<file path="src/rtl/pipeline_ctrl_if.sv">
// Hazard/scheduling bus between the pipeline datapath and pipeline_ctrl.
// The datapath side (master) reports register usage and MD activity; the
// controller side (slave) returns the PC/IF_ID/ID_EX controls and MD status.
interface pipeline_ctrl_if;
    logic [4:0]  id_rs;
    logic [4:0]  id_rt;
    logic        id_use_rs;
    logic        id_use_rt;
    logic        id_br_rs;
    logic        id_br_rt;
    logic        id_is_md;
    logic        ex_we;
    logic        ex_is_load;
    logic [4:0]  ex_wreg;
    logic        mem_is_load;
    logic [4:0]  mem_wreg;
    logic        md_start;
    logic        md_is_div;
    logic        pc_en;
    logic        if_id_en;
    logic        id_ex_clr;
    logic        md_busy;
    logic        md_done;
    logic        md_overlap_err;
    logic [31:0] stall_cycles;

    modport master (
        output id_rs, id_rt, id_use_rs, id_use_rt, id_br_rs, id_br_rt, id_is_md,
               ex_we, ex_is_load, ex_wreg, mem_is_load, mem_wreg, md_start, md_is_div,
        input  pc_en, if_id_en, id_ex_clr, md_busy, md_done, md_overlap_err, stall_cycles
    );

    modport slave (
        input  id_rs, id_rt, id_use_rs, id_use_rt, id_br_rs, id_br_rt, id_is_md,
               ex_we, ex_is_load, ex_wreg, mem_is_load, mem_wreg, md_start, md_is_div,
        output pc_en, if_id_en, id_ex_clr, md_busy, md_done, md_overlap_err, stall_cycles
    );
endinterface

</file>
<file path="src/rtl/pipeline_ctrl.sv">
// Hazard detection and multiply/divide scheduling for the five-stage pipeline.
// Stalls freeze PC and IF_ID and inject a bubble into ID_EX in the same cycle
// the hazard is seen; the MD unit is tracked with a down-counter.
module pipeline_ctrl #(
    parameter int unsigned MULT_CYCLES = 5,
    parameter int unsigned DIV_CYCLES  = 10,
    parameter int unsigned CNT_W       = 4
) (
    input  logic           clk,
    input  logic           reset,
    pipeline_ctrl_if.slave bus
);

    logic [CNT_W-1:0] cnt_q, cnt_d;
    logic             md_done_q, md_done_d;
    logic             md_err_q, md_err_d;
    logic [31:0]      stall_cycles_q, stall_cycles_d;

    logic rs_ex, rt_ex, rs_mem, rt_mem;
    logic load_use, br_ex, br_mem, md_haz, stall;
    logic md_busy;

    // Register $0 is hardwired to zero, so it never creates a dependency.
    function automatic logic reg_hit(input logic [4:0] src, input logic [4:0] dst);
        return (dst != 5'd0) && (src == dst);
    endfunction

    assign md_busy = (cnt_q != '0);

    // Hazard terms and the resulting pipeline controls.
    always_comb begin
        rs_ex    = reg_hit(bus.id_rs, bus.ex_wreg);
        rt_ex    = reg_hit(bus.id_rt, bus.ex_wreg);
        rs_mem   = reg_hit(bus.id_rs, bus.mem_wreg);
        rt_mem   = reg_hit(bus.id_rt, bus.mem_wreg);
        load_use = bus.ex_is_load &
                   ((rs_ex & (bus.id_use_rs | bus.id_br_rs)) |
                    (rt_ex & (bus.id_use_rt | bus.id_br_rt)));
        br_ex    = bus.ex_we & ((rs_ex & bus.id_br_rs) | (rt_ex & bus.id_br_rt));
        br_mem   = bus.mem_is_load & ((rs_mem & bus.id_br_rs) | (rt_mem & bus.id_br_rt));
        md_haz   = bus.id_is_md & (md_busy | bus.md_start);
        stall    = load_use | br_ex | br_mem | md_haz;

        bus.pc_en     = 1'b1;
        bus.if_id_en  = 1'b1;
        bus.id_ex_clr = 1'b0;
        if (reset && stall) begin
            bus.pc_en     = 1'b0;
            bus.if_id_en  = 1'b0;
            bus.id_ex_clr = 1'b1;
        end
    end

    // Next-state for the MD countdown, done pulse, overlap flag and stall counter.
    always_comb begin
        cnt_d          = cnt_q;
        md_done_d      = 1'b0;
        md_err_d       = md_err_q;
        stall_cycles_d = stall_cycles_q;

        if (cnt_q != '0) begin
            cnt_d     = cnt_q - 1'b1;
            md_done_d = (cnt_q == CNT_W'(1));
            if (bus.md_start) begin
                md_err_d = 1'b1;
            end
        end else if (bus.md_start) begin
            cnt_d = bus.md_is_div ? CNT_W'(DIV_CYCLES) : CNT_W'(MULT_CYCLES);
        end

        if (stall && (stall_cycles_q != '1)) begin
            stall_cycles_d = stall_cycles_q + 32'd1;
        end
    end

    // State registers, cleared asynchronously by the active-low reset.
    always_ff @(posedge clk or negedge reset) begin
        if (!reset) begin
            cnt_q          <= '0;
            md_done_q      <= 1'b0;
            md_err_q       <= 1'b0;
            stall_cycles_q <= '0;
        end else begin
            cnt_q          <= cnt_d;
            md_done_q      <= md_done_d;
            md_err_q       <= md_err_d;
            stall_cycles_q <= stall_cycles_d;
        end
    end

    assign bus.md_busy        = md_busy;
    assign bus.md_done        = md_done_q;
    assign bus.md_overlap_err = md_err_q;
    assign bus.stall_cycles   = stall_cycles_q;

endmodule

</file>
<file path="src/flat_wrapper.sv">
// flat-port wrapper written by rule: the top's interface ports become plain ports
module pipeline_ctrl_flat 
#(
    parameter int unsigned MULT_CYCLES = 5,
    parameter int unsigned DIV_CYCLES  = 10,
    parameter int unsigned CNT_W       = 4
)
  (clk, reset, bus_id_rs, bus_id_rt, bus_id_use_rs, bus_id_use_rt, bus_id_br_rs, bus_id_br_rt, bus_id_is_md, bus_ex_we, bus_ex_is_load, bus_ex_wreg, bus_mem_is_load, bus_mem_wreg, bus_md_start, bus_md_is_div, bus_pc_en, bus_if_id_en, bus_id_ex_clr, bus_md_busy, bus_md_done, bus_md_overlap_err, bus_stall_cycles);
  pipeline_ctrl_if bus_i ();
  input  logic clk;
  input  logic reset;
  input wire logic [$bits(bus_i.id_rs)-1:0] bus_id_rs;
  input wire logic [$bits(bus_i.id_rt)-1:0] bus_id_rt;
  input wire logic [$bits(bus_i.id_use_rs)-1:0] bus_id_use_rs;
  input wire logic [$bits(bus_i.id_use_rt)-1:0] bus_id_use_rt;
  input wire logic [$bits(bus_i.id_br_rs)-1:0] bus_id_br_rs;
  input wire logic [$bits(bus_i.id_br_rt)-1:0] bus_id_br_rt;
  input wire logic [$bits(bus_i.id_is_md)-1:0] bus_id_is_md;
  input wire logic [$bits(bus_i.ex_we)-1:0] bus_ex_we;
  input wire logic [$bits(bus_i.ex_is_load)-1:0] bus_ex_is_load;
  input wire logic [$bits(bus_i.ex_wreg)-1:0] bus_ex_wreg;
  input wire logic [$bits(bus_i.mem_is_load)-1:0] bus_mem_is_load;
  input wire logic [$bits(bus_i.mem_wreg)-1:0] bus_mem_wreg;
  input wire logic [$bits(bus_i.md_start)-1:0] bus_md_start;
  input wire logic [$bits(bus_i.md_is_div)-1:0] bus_md_is_div;
  output wire logic [$bits(bus_i.pc_en)-1:0] bus_pc_en;
  output wire logic [$bits(bus_i.if_id_en)-1:0] bus_if_id_en;
  output wire logic [$bits(bus_i.id_ex_clr)-1:0] bus_id_ex_clr;
  output wire logic [$bits(bus_i.md_busy)-1:0] bus_md_busy;
  output wire logic [$bits(bus_i.md_done)-1:0] bus_md_done;
  output wire logic [$bits(bus_i.md_overlap_err)-1:0] bus_md_overlap_err;
  output wire logic [$bits(bus_i.stall_cycles)-1:0] bus_stall_cycles;
  assign bus_i.id_rs = bus_id_rs;
  assign bus_i.id_rt = bus_id_rt;
  assign bus_i.id_use_rs = bus_id_use_rs;
  assign bus_i.id_use_rt = bus_id_use_rt;
  assign bus_i.id_br_rs = bus_id_br_rs;
  assign bus_i.id_br_rt = bus_id_br_rt;
  assign bus_i.id_is_md = bus_id_is_md;
  assign bus_i.ex_we = bus_ex_we;
  assign bus_i.ex_is_load = bus_ex_is_load;
  assign bus_i.ex_wreg = bus_ex_wreg;
  assign bus_i.mem_is_load = bus_mem_is_load;
  assign bus_i.mem_wreg = bus_mem_wreg;
  assign bus_i.md_start = bus_md_start;
  assign bus_i.md_is_div = bus_md_is_div;
  assign bus_pc_en = bus_i.pc_en;
  assign bus_if_id_en = bus_i.if_id_en;
  assign bus_id_ex_clr = bus_i.id_ex_clr;
  assign bus_md_busy = bus_i.md_busy;
  assign bus_md_done = bus_i.md_done;
  assign bus_md_overlap_err = bus_i.md_overlap_err;
  assign bus_stall_cycles = bus_i.stall_cycles;
  pipeline_ctrl #(.MULT_CYCLES(MULT_CYCLES), .DIV_CYCLES(DIV_CYCLES), .CNT_W(CNT_W)) u_core (.clk(clk), .reset(reset), .bus(bus_i));
endmodule
</file>
<file path="config.mk">
export PLATFORM = asap7
export DESIGN_NAME = pipeline_ctrl_flat
export DESIGN_NICKNAME = d
export VERILOG_FILES = /design/src/rtl/pipeline_ctrl_if.sv /design/src/rtl/pipeline_ctrl.sv /design/src/flat_wrapper.sv
export SDC_FILE = /design/constraint.sdc
export NUM_CORES = 1
export LEC_CHECK = 0
export ABC_AREA = 1
export BUFFER_PORTS_ARGS = -buffer_cell BUFx2_ASAP7_75t_R
export CAP_MARGIN = 10
export CORE_ASPECT_RATIO = 2
export CORE_UTILIZATION = 45
export CORNER = BC
export DETAILED_ROUTE_END_ITERATION = 7
export PLACE_DENSITY = 0.75
export REMOVE_ABC_BUFFERS = 1
export SYNTH_ARGS = -nofsm -noshare
export SYNTH_HDL_FRONTEND = slang
export SYNTH_SLANG_ARGS = --single-unit
export TNS_END_PERCENT = 20
</file>
<file path="constraint.sdc">
# times in ps, capacitances in fF
create_clock -name clk -period 260 [get_ports clk]
set_input_delay 52 -clock clk [delete_from_list [all_inputs] [get_ports clk]]
set_output_delay 52 -clock clk [all_outputs]
set_load 5 [all_outputs]
</file>
# Yosys cells after proc, flatten, opt, wreduce, memory -nomap -nowiden
# Index checks and enable logic that the tools add are counted.
[op_classes]
add_sub_neg = 2
eq_ne = 6
n_bitwise = 19
n_mux = 6
n_reduce_logical = 11
[op_table]
columns = ["cell", "n"]
rows = [
  ["$add 32x1->32 const B", 1],
  ["$ne 32x32->1 const B", 1],
  ["$eq 5x5->1", 4],
  ["$mux 4", 3],
  ["$and 1x1->1", 10],
  ["$reduce_bool 5->1", 2],
  ["$or 1x1->1", 9],
  ["$logic_and 1x1->1", 6],
  ["$eq 4x1->1 const B", 1],
  ["$reduce_bool 4->1", 1],
  ["$sub 4x1->4 const B", 1],
  ["$mux 1", 3],
  ["$reduce_and 2->1", 1],
  ["$reduce_bool 2->1", 1],
]
[word_totals]
output_inout_bits = 38
regBits = 38
word_cells = 48
inputBits = 32

# Depth between registers and ports, before layout
# Gate-level depths: netlist of the first run.
[depth]
word_depth = 10
ltp_mapped = 13

# Worst setup path before layout of the first run
# OpenSTA, ideal clock, no wires.
[synth_path]
path_kind = "reg2out"
from = "reg u_core.cnt_q[1]"
to = "out bus_pc_en"
stages_incl_launch_ff = 12
n_path_buf = 1
arrival_ps = 204.2
t_required_ps = 208.0
path_slack_ps = 3.8
cell_sequence = "DFFASRHQNx1 > AND2x4 > INVx1 > NOR2x1 > INVx2 > NOR2x1 > INVx2 > AND2x2 > AOI21x1 > NAND2x1 > NAND2x1 > BUFx2"
[synth_between]
elab_chain_len = 6
[synth_rtl]
columns = ["item", "line_no", "text"]
rows = [
  ["start, declared", "pipeline_ctrl.sv:14", "logic [CNT_W-1:0] cnt_q, cnt_d;"],
  ["start signal, assigned", "pipeline_ctrl.sv:84", "cnt_q <= cnt_d;"],
  ["$reduce_bool 4->1", "pipeline_ctrl.sv:28", "assign md_busy = (cnt_q != '0);"],
  ["net bus_md_busy", "flat_wrapper.sv:29", "output wire logic [$bits(bus_i.md_busy)-1:0] bus_md_busy;"],
  ["$or 1x1->1", "pipeline_ctrl.sv:41", "md_haz = bus.id_is_md & (md_busy | bus.md_start);"],
  ["$and 1x1->1", "pipeline_ctrl.sv:41", ""],
  ["$or 1x1->1", "pipeline_ctrl.sv:42", "stall = load_use | br_ex | br_mem | md_haz;"],
  ["$logic_and 1x1->1", "pipeline_ctrl.sv:47", "if (reset && stall) begin"],
  ["$mux 1", "-", ""],
  ["end, declared", "flat_wrapper.sv:26", "output wire logic [$bits(bus_i.pc_en)-1:0] bus_pc_en;"],
]
# The timed path passes the listed nets, and every way through them passes these cells.

# Final worst setup path of the first run
[layout_path]
from = "reg u_core.cnt_q[0]"
to = "out bus_id_ex_clr"
[layout_between]
elab_chain_len = 6
[layout_rtl]
columns = ["item", "line_no", "text"]
rows = [
  ["$reduce_bool 4->1", "pipeline_ctrl.sv:28", ""],
  ["$or 1x1->1", "pipeline_ctrl.sv:41", ""],
  ["$and 1x1->1", "pipeline_ctrl.sv:41", ""],
  ["$or 1x1->1", "pipeline_ctrl.sv:42", ""],
  ["$logic_and 1x1->1", "pipeline_ctrl.sv:47", ""],
  ["$mux 1", "pipeline_ctrl.sv:47", ""],
  ["end, declared", "flat_wrapper.sv:28", "output wire logic [$bits(bus_i.id_ex_clr)-1:0] bus_id_ex_clr;"],
]
# No other way between the ends.

==> impl_summary.log, run 1 <==
INFO  metric detailed_routed_wire_length_on_m3 = 585 um
INFO  metric hold_path_class = in -> reg
INFO  metric worstSkewPairLatency = about 42 ps
INFO  metric drv_slew = 0
INFO  metric viasPerCell = around 5.4
INFO  metric synth-xor-area-share = 15.6%
INFO  metric design_area = around 63 sq um
INFO  metric slowest_stage = DFFASRHQNx1_ASAP7_75t_R
INFO  metric irDropWorstVdd = around 4.0 mV
INFO  metric hold_viol_final = 0
INFO  metric gpl.final_weighted_congestion = 0.579
INFO  metric synth_comb_area_leader = simple AND/OR/NAND/NOR gates
INFO  metric post_synthesis_compound_gate_area_fraction = ~6.1%
INFO  metric worst_setup_path_start_kind = flop
INFO  metric grt_max_degree = 39
INFO  metric maxCapViolations = 0
INFO  metric required = 208 ps
INFO  metric cp_max_stage_delay = 47 ps
INFO  metric hold_path_start = bus_md_start
INFO  metric wirelength_m2 = 269 um
INFO  metric ys_ff_latch = 38
INFO  metric yosys.area_share.adder = 0%
INFO  metric timing.hold.ws = 23.0 ps
INFO  metric cts_tree = built
INFO  metric total_via_count_after_detailed_routing = 3,420
INFO  metric crit_top_cell = INVx2_ASAP7_75t_R
INFO  metric layout.cells.most_common = NAND2x1_ASAP7_75t_R
INFO  metric path_class = reg -> out
INFO  metric cts_hold_buf = 0
INFO  metric total_power = 0.806 mW
INFO  metric finalNetCount = 550
INFO  metric post_synth_and_or_nand_nor_area_fraction = between 40% and 50%
INFO  metric drc_errors = 0
INFO  metric worstReg2RegStart = u_core.bus.stall_cycles[1]$_DFFE_PN0P_
INFO  metric port-buffer-count = 69
INFO  metric worstPathMaxFanout = 3
INFO  metric global_route_wire_length_before_repair = about 1600 um
INFO  metric m4WireLength = 68 um
INFO  metric flow.area_growth_from_synthesis = 23.9%
INFO  metric routed_wirelength = ~960 um
INFO  metric slew_headroom = 63.5%
INFO  metric number_of_global_route_vias_before_repair = ~3,500
INFO  metric p_leak = between 30 and 40 nW
INFO  metric maxUsedRoutingLayer = M5
INFO  metric die_w = 9.49 um
INFO  metric cts.clk_slew.worst_paths = ~18 ps
INFO  metric antenna_nets_post_route = 0
INFO  metric firstDrtPassIters = 2
INFO  metric yosys_warnings = 1
INFO  metric utilization = 56.6%
INFO  metric fp.dieArea = 161 sq um
INFO  metric top_level_ports = 70
INFO  metric crit_family = simple AND/OR/NAND/NOR gates
INFO  metric worstPathBufferInverterCount = 5
INFO  metric rows = 55
INFO  metric violations = negative setup slack
INFO  metric yosysUniqueCellTypes = 33
INFO  metric worst_clock_skew = 2.24 ps
INFO  metric tritoncts_buffer_count = 5
INFO  metric worstMarginPinSlew = around 120 ps
INFO  metric final_count_of_negative_setup_slack_endpoints = 3
INFO  metric avgRoutedWirePerCell = between 1.5 and 2 um
INFO  metric drive_gt1_share = 38.7%
INFO  metric placed_cell_area = 60.9 sq um
INFO  metric die_height = between 15 and 20 um
INFO  metric synth.yosys.seq_area_share = between 20 and 30%
INFO  metric grt-ovfl-total = 0
INFO  metric final_period_minus_worst_setup_slack = 278 ps
INFO  metric post_synth_inst_count = 388
INFO  metric tritoncts_num_sinks = 38
INFO  metric crit_arrival = ~230 ps
INFO  metric power-per-cell-area = 12,900 nW/um^2
INFO  metric insertedDiodeCount = 0
INFO  metric cts-htree-levels = 2
INFO  metric setup_repair_after_global_routing_missed_its_margin = yes
INFO  metric crit_chain = AND2x4 -> INVx2 -> NOR2x1 -> INVx2 -> NOR2x1 -> INVx2 -> AND2x4 -> AOI21x1 -> NAND2x1 -> NAND2x1 -> INVx1 -> BUFx3
INFO  metric most-common-layout-cells = NAND2x1_ASAP7_75t_R, BUFx2_ASAP7_75t_R, INVx1_ASAP7_75t_R
INFO  metric timing.critical_path.from = u_core.cnt_q[0]$_DFFE_PN0P_
INFO  metric start_util = 45.7%
INFO  metric cts_root_buffer = BUFx4_ASAP7_75t_R
INFO  metric syn-cell-area = 50.5 sq um
INFO  metric track_usage = 7.73%
INFO  metric critPathCaptureType = primary output
INFO  metric coreArea = 111 sq um
INFO  metric fin_ws = -18.1 ps
INFO  metric post-route-period-util = 107%
INFO  metric synthesis.area_per_instance = 0.130 sq um
INFO  metric detail_route.iter0.violations = just under 90
INFO  metric post-dp-hpwl = 816 um
INFO  metric ctsLongestPathBuffers = 2
INFO  metric final.setup.tns = -48.6 ps
INFO  metric clock.fmax = 3600 MHz
INFO  metric outcome = complete, but fails checks
[per-layer routing]
| layer | vias to the layer above | global-route usage (%) |
|---|---|---|
| M4 | 27 | 2.45 |
| M3 | 133 | 19.5 |
| M7 | - | 0 |
| M5 | 0 | 2.55 |
| M1 | 1386 | - |
| M6 | 0 | 0 |
| M2 | 1874 | 12.3 |
[area by class of cell]
class / instances / area [sq um]
fillers: 636 / 48.1
multi-input cells: 276 / 32.1
flip-flops and latches: 38 / 14.4
repair buffers: 93 / 7.29
well taps: 110 / 3.21
inverters: 66 / 3.11
tie cells: 38 / 1.66
clock buffers: 6 / 0.685
clock inverters: 2 / 0.146
[cells by family after synthesis]
logic type                after synthesis
AOI/OAI and AO/OA                      27
DFF                                    38
buffers and inverters                  73
and+or+nand+nor                       200
xor gates and xnor gates               49
other                                   1
[sequential cells by signal (all words and copies together) (netlist names)]
signal	flops
u_core.bus.stall_cycles	32
u_core.cnt_q	4
u_core.bus.md_done	1
u_core.bus.md_overlap_err	1
[report_power, final]
group	internal, mW	total, mW	switching, mW	leakage (nW)
sequential	0.189	0.225	0.0357	3.93
clock	0.0674	0.147	0.0791	0.631
combinational	0.200	0.435	0.235	30.4
[metrics by stage]
stage / std cells / setup slack (ps)
after detailed placement: 613 / 2.18
after floorplan: 418 / -43.9
final: 629 / -18.1
after CTS: 627 / -18.0
after global placement: 613 / 2.93
after global routing: 629 / -27.4
[repair_timing]
action / in CTS / in global routing
setup endpoints to repair: 3 / 12
setup buffers: 6 / 2
pin swaps: 5 / 4
gates resized for setup: 3 / 1
[Yosys cell counts]
cell	count	area, sq um
NAND2x1_ASAP7_75t_R	91	7.96
INVx1_ASAP7_75t_R	58	2.54
NOR2x1_ASAP7_75t_R	40	3.50
DFFASRHQNx1_ASAP7_75t_R	38	14.4
XOR2x2_ASAP7_75t_R	37	5.93
NAND2x2_ASAP7_75t_R	23	3.35
AND3x1_ASAP7_75t_R	13	1.14
XNOR2x2_ASAP7_75t_R	12	1.92
NAND3x1_ASAP7_75t_R	10	1.60
INVx2_ASAP7_75t_R	7	0.408
OAI21x1_ASAP7_75t_R	7	0.816
AOI21x1_ASAP7_75t_R	6	0.700
BUFx6f_ASAP7_75t_R	6	0.875
AO21x1_ASAP7_75t_R	5	0.437
NOR3x1_ASAP7_75t_R	5	0.802
AND2x2_ASAP7_75t_R	4	0.350
OA21x2_ASAP7_75t_R	3	0.306
AND4x2_ASAP7_75t_R	2	0.233
AOI22x1_ASAP7_75t_R	2	0.292
NAND3x2_ASAP7_75t_R	2	0.583
NOR2x2_ASAP7_75t_R	2	0.292
NOR3x2_ASAP7_75t_R	2	0.583
OA211x2_ASAP7_75t_R	2	0.233
OR5x1_ASAP7_75t_R	2	0.233
AND2x4_ASAP7_75t_R	1	0.146
AND4x1_ASAP7_75t_R	1	0.102
AOI211x1_ASAP7_75t_R	1	0.175
BUFx2_ASAP7_75t_R	1	0.0729
INVx8_ASAP7_75t_R	1	0.146
OAI22x1_ASAP7_75t_R	1	0.146
OR2x2_ASAP7_75t_R	1	0.0875
OR4x1_ASAP7_75t_R	1	0.102
TIEHIx1_ASAP7_75t_R	1	0.0437
[worst paths after layout]
path	end	slack, ps	cells past startpoint
max reg2reg	u_core.bus.stall_cycles[13]$_DFFE_PN0P_	12	9
min reg2reg	u_core.bus.md_overlap_err$_DFFE_PN0P_	46	2
max	bus_id_ex_clr	-18	12
min	u_core.bus.md_overlap_err$_DFFE_PN0P_	23	2
min in group asynchronous	u_core.bus.stall_cycles[11]$_DFFE_PN0P_	28	2
max in group asynchronous	u_core.bus.stall_cycles[26]$_DFFE_PN0P_	194	2
Power figures use the tool's default switching activity.
==> run 2: changes to the inputs <==
ABC_AREA = 0   (was 1)
PLACE_DENSITY = 0.78   (was 0.75)
==> run 2 against run 1 <==
Against the previous run:
- sequential cell count unchanged
- global-route usage increased by 0.13 points
- via count decreased by 27%
- the flow still finishes with violations (negative setup slack)
- highest routed layer unchanged
- clock skew increased by 0.77 ps
- setup slack improved by 5.0 ps
- register-to-register slack got worse by 10 ps
- first-iteration DRC count decreased by 69%
- critical path type is now in -> out
- power increased by 30%
- utilization increased by 6.5 points
==> impl_summary.log, run 2 <==
INFO  metric coreArea = 74.1 sq um
INFO  metric worstSkewPairLatency = 42 ps
INFO  metric cts.clk_slew.worst_paths = 16 ps
INFO  metric irDropWorstVdd = 3.90 mV
INFO  metric worstPathMaxFanout = 3
INFO  metric design_area = 46.7 sq um
INFO  metric hold_path_class = in -> reg
INFO  metric clock.fmax = 3660 MHz
INFO  metric syn-cell-area = 34.3 sq um
INFO  metric final_period_minus_worst_setup_slack = 273 ps
INFO  metric cts-htree-levels = 2
INFO  metric synthesis.area_per_instance = about 0.15 sq um
INFO  metric maxCapViolations = 0
INFO  metric setup_repair_after_global_routing_missed_its_margin = yes
INFO  metric die_height = ~14 um
INFO  metric drive_gt1_share = 40.8%
INFO  metric firstDrtPassIters = 2
INFO  metric final.setup.tns = -36.3 ps
INFO  metric worst_setup_path_start_kind = input port
INFO  metric hold_viol_final = 0
INFO  metric total_power = 1.04 mW
INFO  metric avgRoutedWirePerCell = 1.55 um
INFO  metric ff2ff_setup_slack = 2 ps
INFO  metric worst_setup_path_endpoint = bus_id_ex_clr
INFO  metric drc_errors = 0
INFO  metric number_of_global_route_vias_before_repair = 2,679
INFO  metric port-buffer-count = slightly below 70
INFO  metric placed_cell_area = 45.1 sq um
INFO  metric fp.dieArea = 117 sq um
INFO  metric start_util = 46.3%
INFO  metric most-common-layout-cells = BUFx2_ASAP7_75t_R, INVx1_ASAP7_75t_R, DFFASRHQNx1_ASAP7_75t_R, TIEHIx1_ASAP7_75t_R, XNOR2x2_ASAP7_75t_R
INFO  metric worstMarginPinSlew = 89.7 ps
INFO  metric rows = 45
INFO  metric violations = negative setup slack
INFO  metric depth_of_the_worst_register_to_register_path = 7
INFO  metric power-per-cell-area = 22,400 nW/um^2
INFO  metric post_synth_inst_count = 235
INFO  metric postSynth.topFlopCell = DFFASRHQNx1_ASAP7_75t_R
INFO  metric routed_wirelength = 711 um
INFO  metric worstPathBufferInverterCount = 3
INFO  metric crit_chain = BUFx12f -> OR5x1 -> OA21x2 -> AO32x1 -> AO21x1 -> OR4x1 -> NAND2x1 -> INVx1 -> BUFx3
INFO  metric grt_max_degree = 39
INFO  metric yosysMostFrequentCell = INVx1_ASAP7_75t_R
INFO  metric insertedDiodeCount = 0
INFO  metric post-dp-hpwl = approximately 600 um
INFO  metric synth_top_cells_by_count = INVx1_ASAP7_75t_R, DFFASRHQNx1_ASAP7_75t_R, XNOR2x2_ASAP7_75t_R
INFO  metric slew_headroom = 72.0%
INFO  metric yosysTopAreaCellShare = 42.0%
INFO  metric ys_ff_latch = 38
INFO  metric synth_largest_area_cell = DFFASRHQNx1_ASAP7_75t_R
INFO  metric yosys_warnings = 1
INFO  metric gpl.final_weighted_congestion = 0.614
INFO  metric total_via_count_after_detailed_routing = 2,499
INFO  metric required = 208 ps
INFO  metric layout.cells.most_common = BUFx2_ASAP7_75t_R
INFO  metric die_w = 8.17 um
INFO  metric timing.critical_path.from = bus_ex_wreg[2]
INFO  metric tritoncts_num_sinks = 38
INFO  metric worstReg2RegStart = u_core.bus.stall_cycles[2]$_DFFE_PN0P_
INFO  metric largest_reg_flops = 32
INFO  metric crit_cells = 9
INFO  metric worst_r2r_endpoint = u_core.bus.stall_cycles[23]$_DFFE_PN0P_
INFO  metric synth.top_cells.by_area = DFFASRHQNx1_ASAP7_75t_R, XNOR2x2_ASAP7_75t_R, XNOR2x1_ASAP7_75t_R
INFO  metric synth.yosys.seq_area_share = 42.0%
INFO  metric cts_root_buffer = BUFx4_ASAP7_75t_R
INFO  metric slowest_stage = OR5x1_ASAP7_75t_R
INFO  metric cp_max_stage_delay = 36 ps
INFO  metric post-route-period-util = 105%
INFO  metric crit_arrival = roughly 220 ps
INFO  metric detail_route.iter0.violations = 28
INFO  metric antenna_nets_post_route = 0
INFO  metric ctsLongestPathBuffers = 2
INFO  metric path_class = in -> out
INFO  metric final_count_of_negative_setup_slack_endpoints = 3
INFO  metric track_usage = 7.86%
INFO  metric timing.hold.ws = 27.9 ps
INFO  metric global_route_wire_length_before_repair = 1160 um
INFO  metric finalNetCount = 401
INFO  metric synth_async_sr_flop_share = 100%
INFO  metric yosysUniqueCellTypes = 26
INFO  metric crit_family = simple AND/OR/NAND/NOR gates
INFO  metric worst_clock_skew = 3.01 ps
INFO  metric utilization = 63.0%
INFO  metric top_level_ports = 70
INFO  metric fin_ws = -13.1 ps
INFO  metric cts_tree = built
INFO  metric cts_hold_buf = 0
INFO  metric grt-ovfl-total = 0
INFO  metric flow.area_growth_from_synthesis = 36.3%
INFO  metric critPathCaptureType = primary output
INFO  metric outcome = complete, but fails checks
INFO  metric p_leak = 27.1 nW
INFO  metric drv_slew = 0
INFO  metric tritoncts_buffer_count = 5
INFO  metric viasPerCell = approximately 5.4
==> run 2: changes by cell type after synthesis, sizes merged, moves of 16 or more <==
cell / before / now
XNOR2: 12 / 47
NOR2: 42 / 11
NAND2: 114 / 5
AND4: 3 / 19
XOR2: 37 / 0
INV: 66 / 46
==> run 2: worst reg2reg max path: cells and delay by family (launching register included) <==
kind / cells / stage delay (ps)
and+or+nand+nor: 5 / 160
DFF: 1 / 45
buffers and inverters: 1 / 20
xor gates and xnor gates: 1 / 20
==> run 2: what timing repair did <==
item	4_1_cts	5_1_grt
endpoints found under the setup margin	10	6
setup buffers	2	1
pin swaps	7	5
gates resized for setup	12	2
==> run 2: kinds of logic (layout without fill, tap and decap cells) <==
| family | Yosys count | count (layout) | share of synthesized area [%] |
|---|---|---|---|
| AOI/OAI and AO/OA | 17 | 17 | 5.10 |
| DFF | 38 | 38 | 42.0 |
| other | 1 | 38 | 0.128 |
| xor gates and xnor gates | 47 | 47 | 22.5 |
| buffers and inverters | 53 | 151 | 7.82 |
| and+or+nand+nor | 79 | 79 | 22.4 |
==> run 2: per-layer routing <==
layer | vias to the layer above | part of all wire [%] | routed length (um) | track usage (%)
M7 | - | 0 | 0 | 0
M5 | 0 | 5.6 | 40 | 4.46
M2 | 1333 | 27 | 191 | 11.6
M1 | 983 | - | - | -
M6 | 0 | 0 | 0 | 0
M4 | 41 | 8.4 | 60 | 2.72
M3 | 142 | 59 | 419 | 19.0
==> run 2: through the flow <==
stage	std cells	setup slack, ps
final	460	-13.1
after detailed placement	449	-23.6
after CTS	459	-17.6
after floorplan	265	-111
after global routing	460	-17.4
after global placement	449	-21.6
==> run 2: worst min-delay path by stage <==
stage,startpoint,slack (ps),end,cells past startpoint
2_1_floorplan,reset,35,u_core.bus.md_done$_DFF_PN0_,0
3_3_place_gp,u_core.bus.stall_cycles[31]$_DFFE_PN0P_,39,u_core.bus.stall_cycles[31]$_DFFE_PN0P_,1
3_5_place_dp,u_core.bus.stall_cycles[31]$_DFFE_PN0P_,41,u_core.bus.stall_cycles[31]$_DFFE_PN0P_,1
4_1_cts,bus_md_start,27,u_core.bus.md_overlap_err$_DFFE_PN0P_,2
5_1_grt,bus_md_start,26,u_core.bus.md_overlap_err$_DFFE_PN0P_,2
6_report,bus_md_start,28,u_core.bus.md_overlap_err$_DFFE_PN0P_,2
==> run 2: area by class of cell <==
type | count | area, sq um
Multi-Input combinational cell | 143 | 17.2
Clock buffer | 6 | 0.685
Tie cell | 38 | 1.66
Clock inverter | 2 | 0.146
Fill cell | 405 | 27.4
Inverter | 46 | 2.01
Tap cell | 90 | 2.62
Sequential cell | 38 | 14.4
Timing Repair Buffer | 97 | 8.05
==> run 2: power by group <==
group	internal (mW)	total, mW	switching, mW
Clock	0.0673	0.142	0.0747
Sequential	0.303	0.361	0.0588
Combinational	0.252	0.542	0.290
Total	0.622	1.04	0.423
==> run 3: changes to the inputs <==
CELL_PAD_IN_SITES_DETAIL_PLACEMENT = 1   (was not set)
CELL_PAD_IN_SITES_GLOBAL_PLACEMENT = 1   (was not set)
CORE_UTILIZATION = 38   (was 45)
CTS_CLUSTER_SIZE = 40   (was not set)
PLACE_DENSITY = 0.84   (was 0.78)
clock period = 241 ps   (was 260 ps; I/O delays follow)
==> run 3 against run 2 <==
Against the previous run:
- final cell count is 7.2% higher
- die area up 15%
- critical endpoint unchanged
- setup slack got worse by 16 ps
- sequential cell count is the same
- wire length up 24%
- the flow still finishes with violations (negative setup slack)
- clock skew shrank 0.25 ps
- sequential power increased by 5%
- hold slack got worse by 2.9 ps
- critical path depth stayed put
- non-clock buffer count increased by 25
- largest power group unchanged
- clock-buffer cell count did not move
- global-route usage rose by 0.41 points
==> impl_summary.log, run 3 (same netlist as run 2, synthesis figures left out) <==
INFO  metric outcome = complete, but fails checks
INFO  metric violations = negative setup slack
INFO  metric track_usage = 8.27%
INFO  metric gpl.final_weighted_congestion = 0.614
INFO  metric timing.hold.worst_endpoint = u_core.bus.md_overlap_err$_DFFE_PN0P_
INFO  metric number_of_global_route_vias_before_repair = 2,829
INFO  metric viasPerCell = about 5.5
INFO  metric routed_wirelength = 879 um
INFO  metric total_power = 1.20 mW
INFO  metric hold_path_start = bus_md_start
INFO  metric port-buffer-count = 69
INFO  metric p_leak = 29.9 nW
INFO  metric worst_setup_path_start_kind = input port
INFO  metric die_height = 15.4 um
INFO  metric start_util = 39.0%
INFO  metric m4WireLength = about 85 um
INFO  metric tritoncts_num_sinks = 38
INFO  metric placement_setup_slack = -31.2 ps
INFO  metric placed_cell_area = 47.2 sq um
INFO  metric drv_slew = 0
INFO  metric multi_input_comb_area = roughly 18 sq um
INFO  metric final_period_minus_worst_setup_slack = 270 ps
INFO  metric cts_hold_buf = 0
INFO  metric hold_path_class = in -> reg
INFO  metric cts_root_buffer = BUFx4_ASAP7_75t_R
INFO  metric fin_ws = -28.9 ps
INFO  metric area.sequential = roughly 14 sq um
INFO  metric slew_headroom = 68.1%
INFO  metric cts_tree = built
INFO  metric grt_max_degree = 39
INFO  metric path_class = in -> out
INFO  metric antenna_nets_post_route = 0
INFO  metric clock.fmax = 3710 MHz
INFO  metric critPathCaptureType = primary output
INFO  metric maxCapViolations = 0
INFO  metric top_level_ports = 70
INFO  metric insertedDiodeCount = 0
INFO  metric total_via_count_after_detailed_routing = 2,712
INFO  metric min_path_cells = 2
INFO  metric post-route-period-util = 112%
INFO  metric wirelength_m2 = 226 um
INFO  metric drive_gt1_share = 45.1%
INFO  metric setup_repair_after_global_routing_missed_its_margin = yes
INFO  metric required = 193 ps
INFO  metric global_route_wire_length_before_repair = approximately 1400 um
INFO  metric cts.clk_slew.worst_paths = ~17 ps
INFO  metric avgRoutedWirePerCell = 1.78 um
INFO  metric detail_route.iter0.violations = 33
INFO  metric fp.dieArea = 135 sq um
INFO  metric worst_r2r_endpoint = u_core.bus.stall_cycles[26]$_DFFE_PN0P_
INFO  metric rows = between 40 and 50
INFO  metric hold_viol_final = 0
INFO  metric layout.cells.most_common = BUFx2_ASAP7_75t_R
INFO  metric post-dp-hpwl = 707 um
INFO  metric timing.hold.ws = 24.9 ps
INFO  metric most-common-layout-cells = BUFx2_ASAP7_75t_R, BUFx3_ASAP7_75t_R, INVx1_ASAP7_75t_R
INFO  metric drc_errors = 0
INFO  metric die_w = 8.72 um
INFO  metric firstDrtPassIters = 3
INFO  metric worst_clock_skew = 2.76 ps
INFO  metric irDropWorstVdd = 4.82 mV
INFO  metric power-per-cell-area = 24,200 nW/um^2
INFO  metric cts-htree-levels = 2
INFO  metric design_area = 49.8 sq um
INFO  metric worstSkewPairLatency = 43 ps
INFO  metric grt-ovfl-total = 0
INFO  metric worstPathMaxFanout = 3
INFO  metric detailed_routed_wire_length_on_m3 = 524 um
INFO  metric largest_reg_flops = 32
INFO  metric crit_arrival = 222 ps
INFO  metric depth_of_the_worst_register_to_register_path = 8
INFO  metric coreArea = 87.9 sq um
INFO  metric finalNetCount = 426
INFO  metric filler_cells_inserted = 656
INFO  metric ctsLongestPathBuffers = 2
INFO  metric worstMarginPinSlew = between 100 and 150 ps
INFO  metric final_count_of_negative_setup_slack_endpoints = 34
INFO  metric tritoncts_buffer_count = 5
INFO  metric flow.area_growth_from_synthesis = 45.2%
INFO  metric worstReg2RegStart = u_core.bus.stall_cycles[2]$_DFFE_PN0P_
INFO  metric utilization = 56.6%
INFO  metric ff2ff_setup_slack = -13 ps
==> run 3: cell count changes in the layout (fill, tap and decap cells not counted) <==
cell / delta
AND5x1_ASAP7_75t_R: -2
AND5x2_ASAP7_75t_R: +2
BUFx12f_ASAP7_75t_R: +1
BUFx3_ASAP7_75t_R: +23
BUFx4f_ASAP7_75t_R: -1
BUFx6f_ASAP7_75t_R: +2
==> run 3: layout make-up <==
type / instances / area share (%)
multi-input cells: 143 / 35.2
inverters: 46 / 4.04
clock buffers: 6 / 1.38
clock inverters: 2 / 0.293
repair buffers: 122 / 21.1
tie cells: 38 / 3.34
well taps: 98 / 5.74
flip-flops and latches: 38 / 28.9
==> run 3: layer usage <==
layer | vias to the layer above | global-route usage (%) | share of wire (%)
M1 | 1034 | - | -
M2 | 1477 | 12.2 | 26
M3 | 159 | 20.2 | 60
M4 | 42 | 3.59 | 9.7
M5 | 0 | 3.64 | 4.8
M6 | 0 | 0 | 0
M7 | - | 0 | 0
==> run 3: worst max-delay path by stage <==
stage	startpoint	endpoint	depth (start not counted)
after global placement	bus_ex_wreg[1]	bus_id_ex_clr	9
after CTS	bus_ex_wreg[0]	bus_id_ex_clr	9
after floorplan	bus_ex_wreg[1]	bus_id_ex_clr	7
after detailed placement	bus_ex_wreg[1]	u_core.bus.stall_cycles[6]$_DFFE_PN0P_	10
after global routing	bus_ex_wreg[3]	bus_id_ex_clr	9
final	bus_ex_wreg[3]	bus_id_ex_clr	9
==> run 3: stage by stage <==
step / TNS, ps / cells
5_1_grt: -503 / 493
4_1_cts: -318 / 489
3_3_place_gp: -703 / 476
2_1_floorplan: -1804 / 265
6_report: -279 / 493
3_5_place_dp: -793 / 476
==> run 3: critical path, cell delays in order <==
cell	delay (ps)
BUFx12f_ASAP7_75t_R	10
OR5x1_ASAP7_75t_R	38
OA21x2_ASAP7_75t_R	18
AO32x1_ASAP7_75t_R	22
AO21x1_ASAP7_75t_R	15
OR4x1_ASAP7_75t_R	28
NAND2x1_ASAP7_75t_R	16
INVx1_ASAP7_75t_R	8
BUFx3_ASAP7_75t_R	17
==> run 3: report_power, final <==
group | leakage [nW] | total (mW) | internal (mW) | switching, mW
Combinational | 24.7 | 0.667 | 0.322 | 0.345
Sequential | 4.61 | 0.379 | 0.327 | 0.0521
Clock | 0.631 | 0.156 | 0.0727 | 0.0833
==> run 3: repair_timing <==
action	CTS	global route
pin swaps	20	8
setup buffers	3	4
gates resized for setup	16	2
endpoints found under the setup margin	33	34
gates cloned	2	0
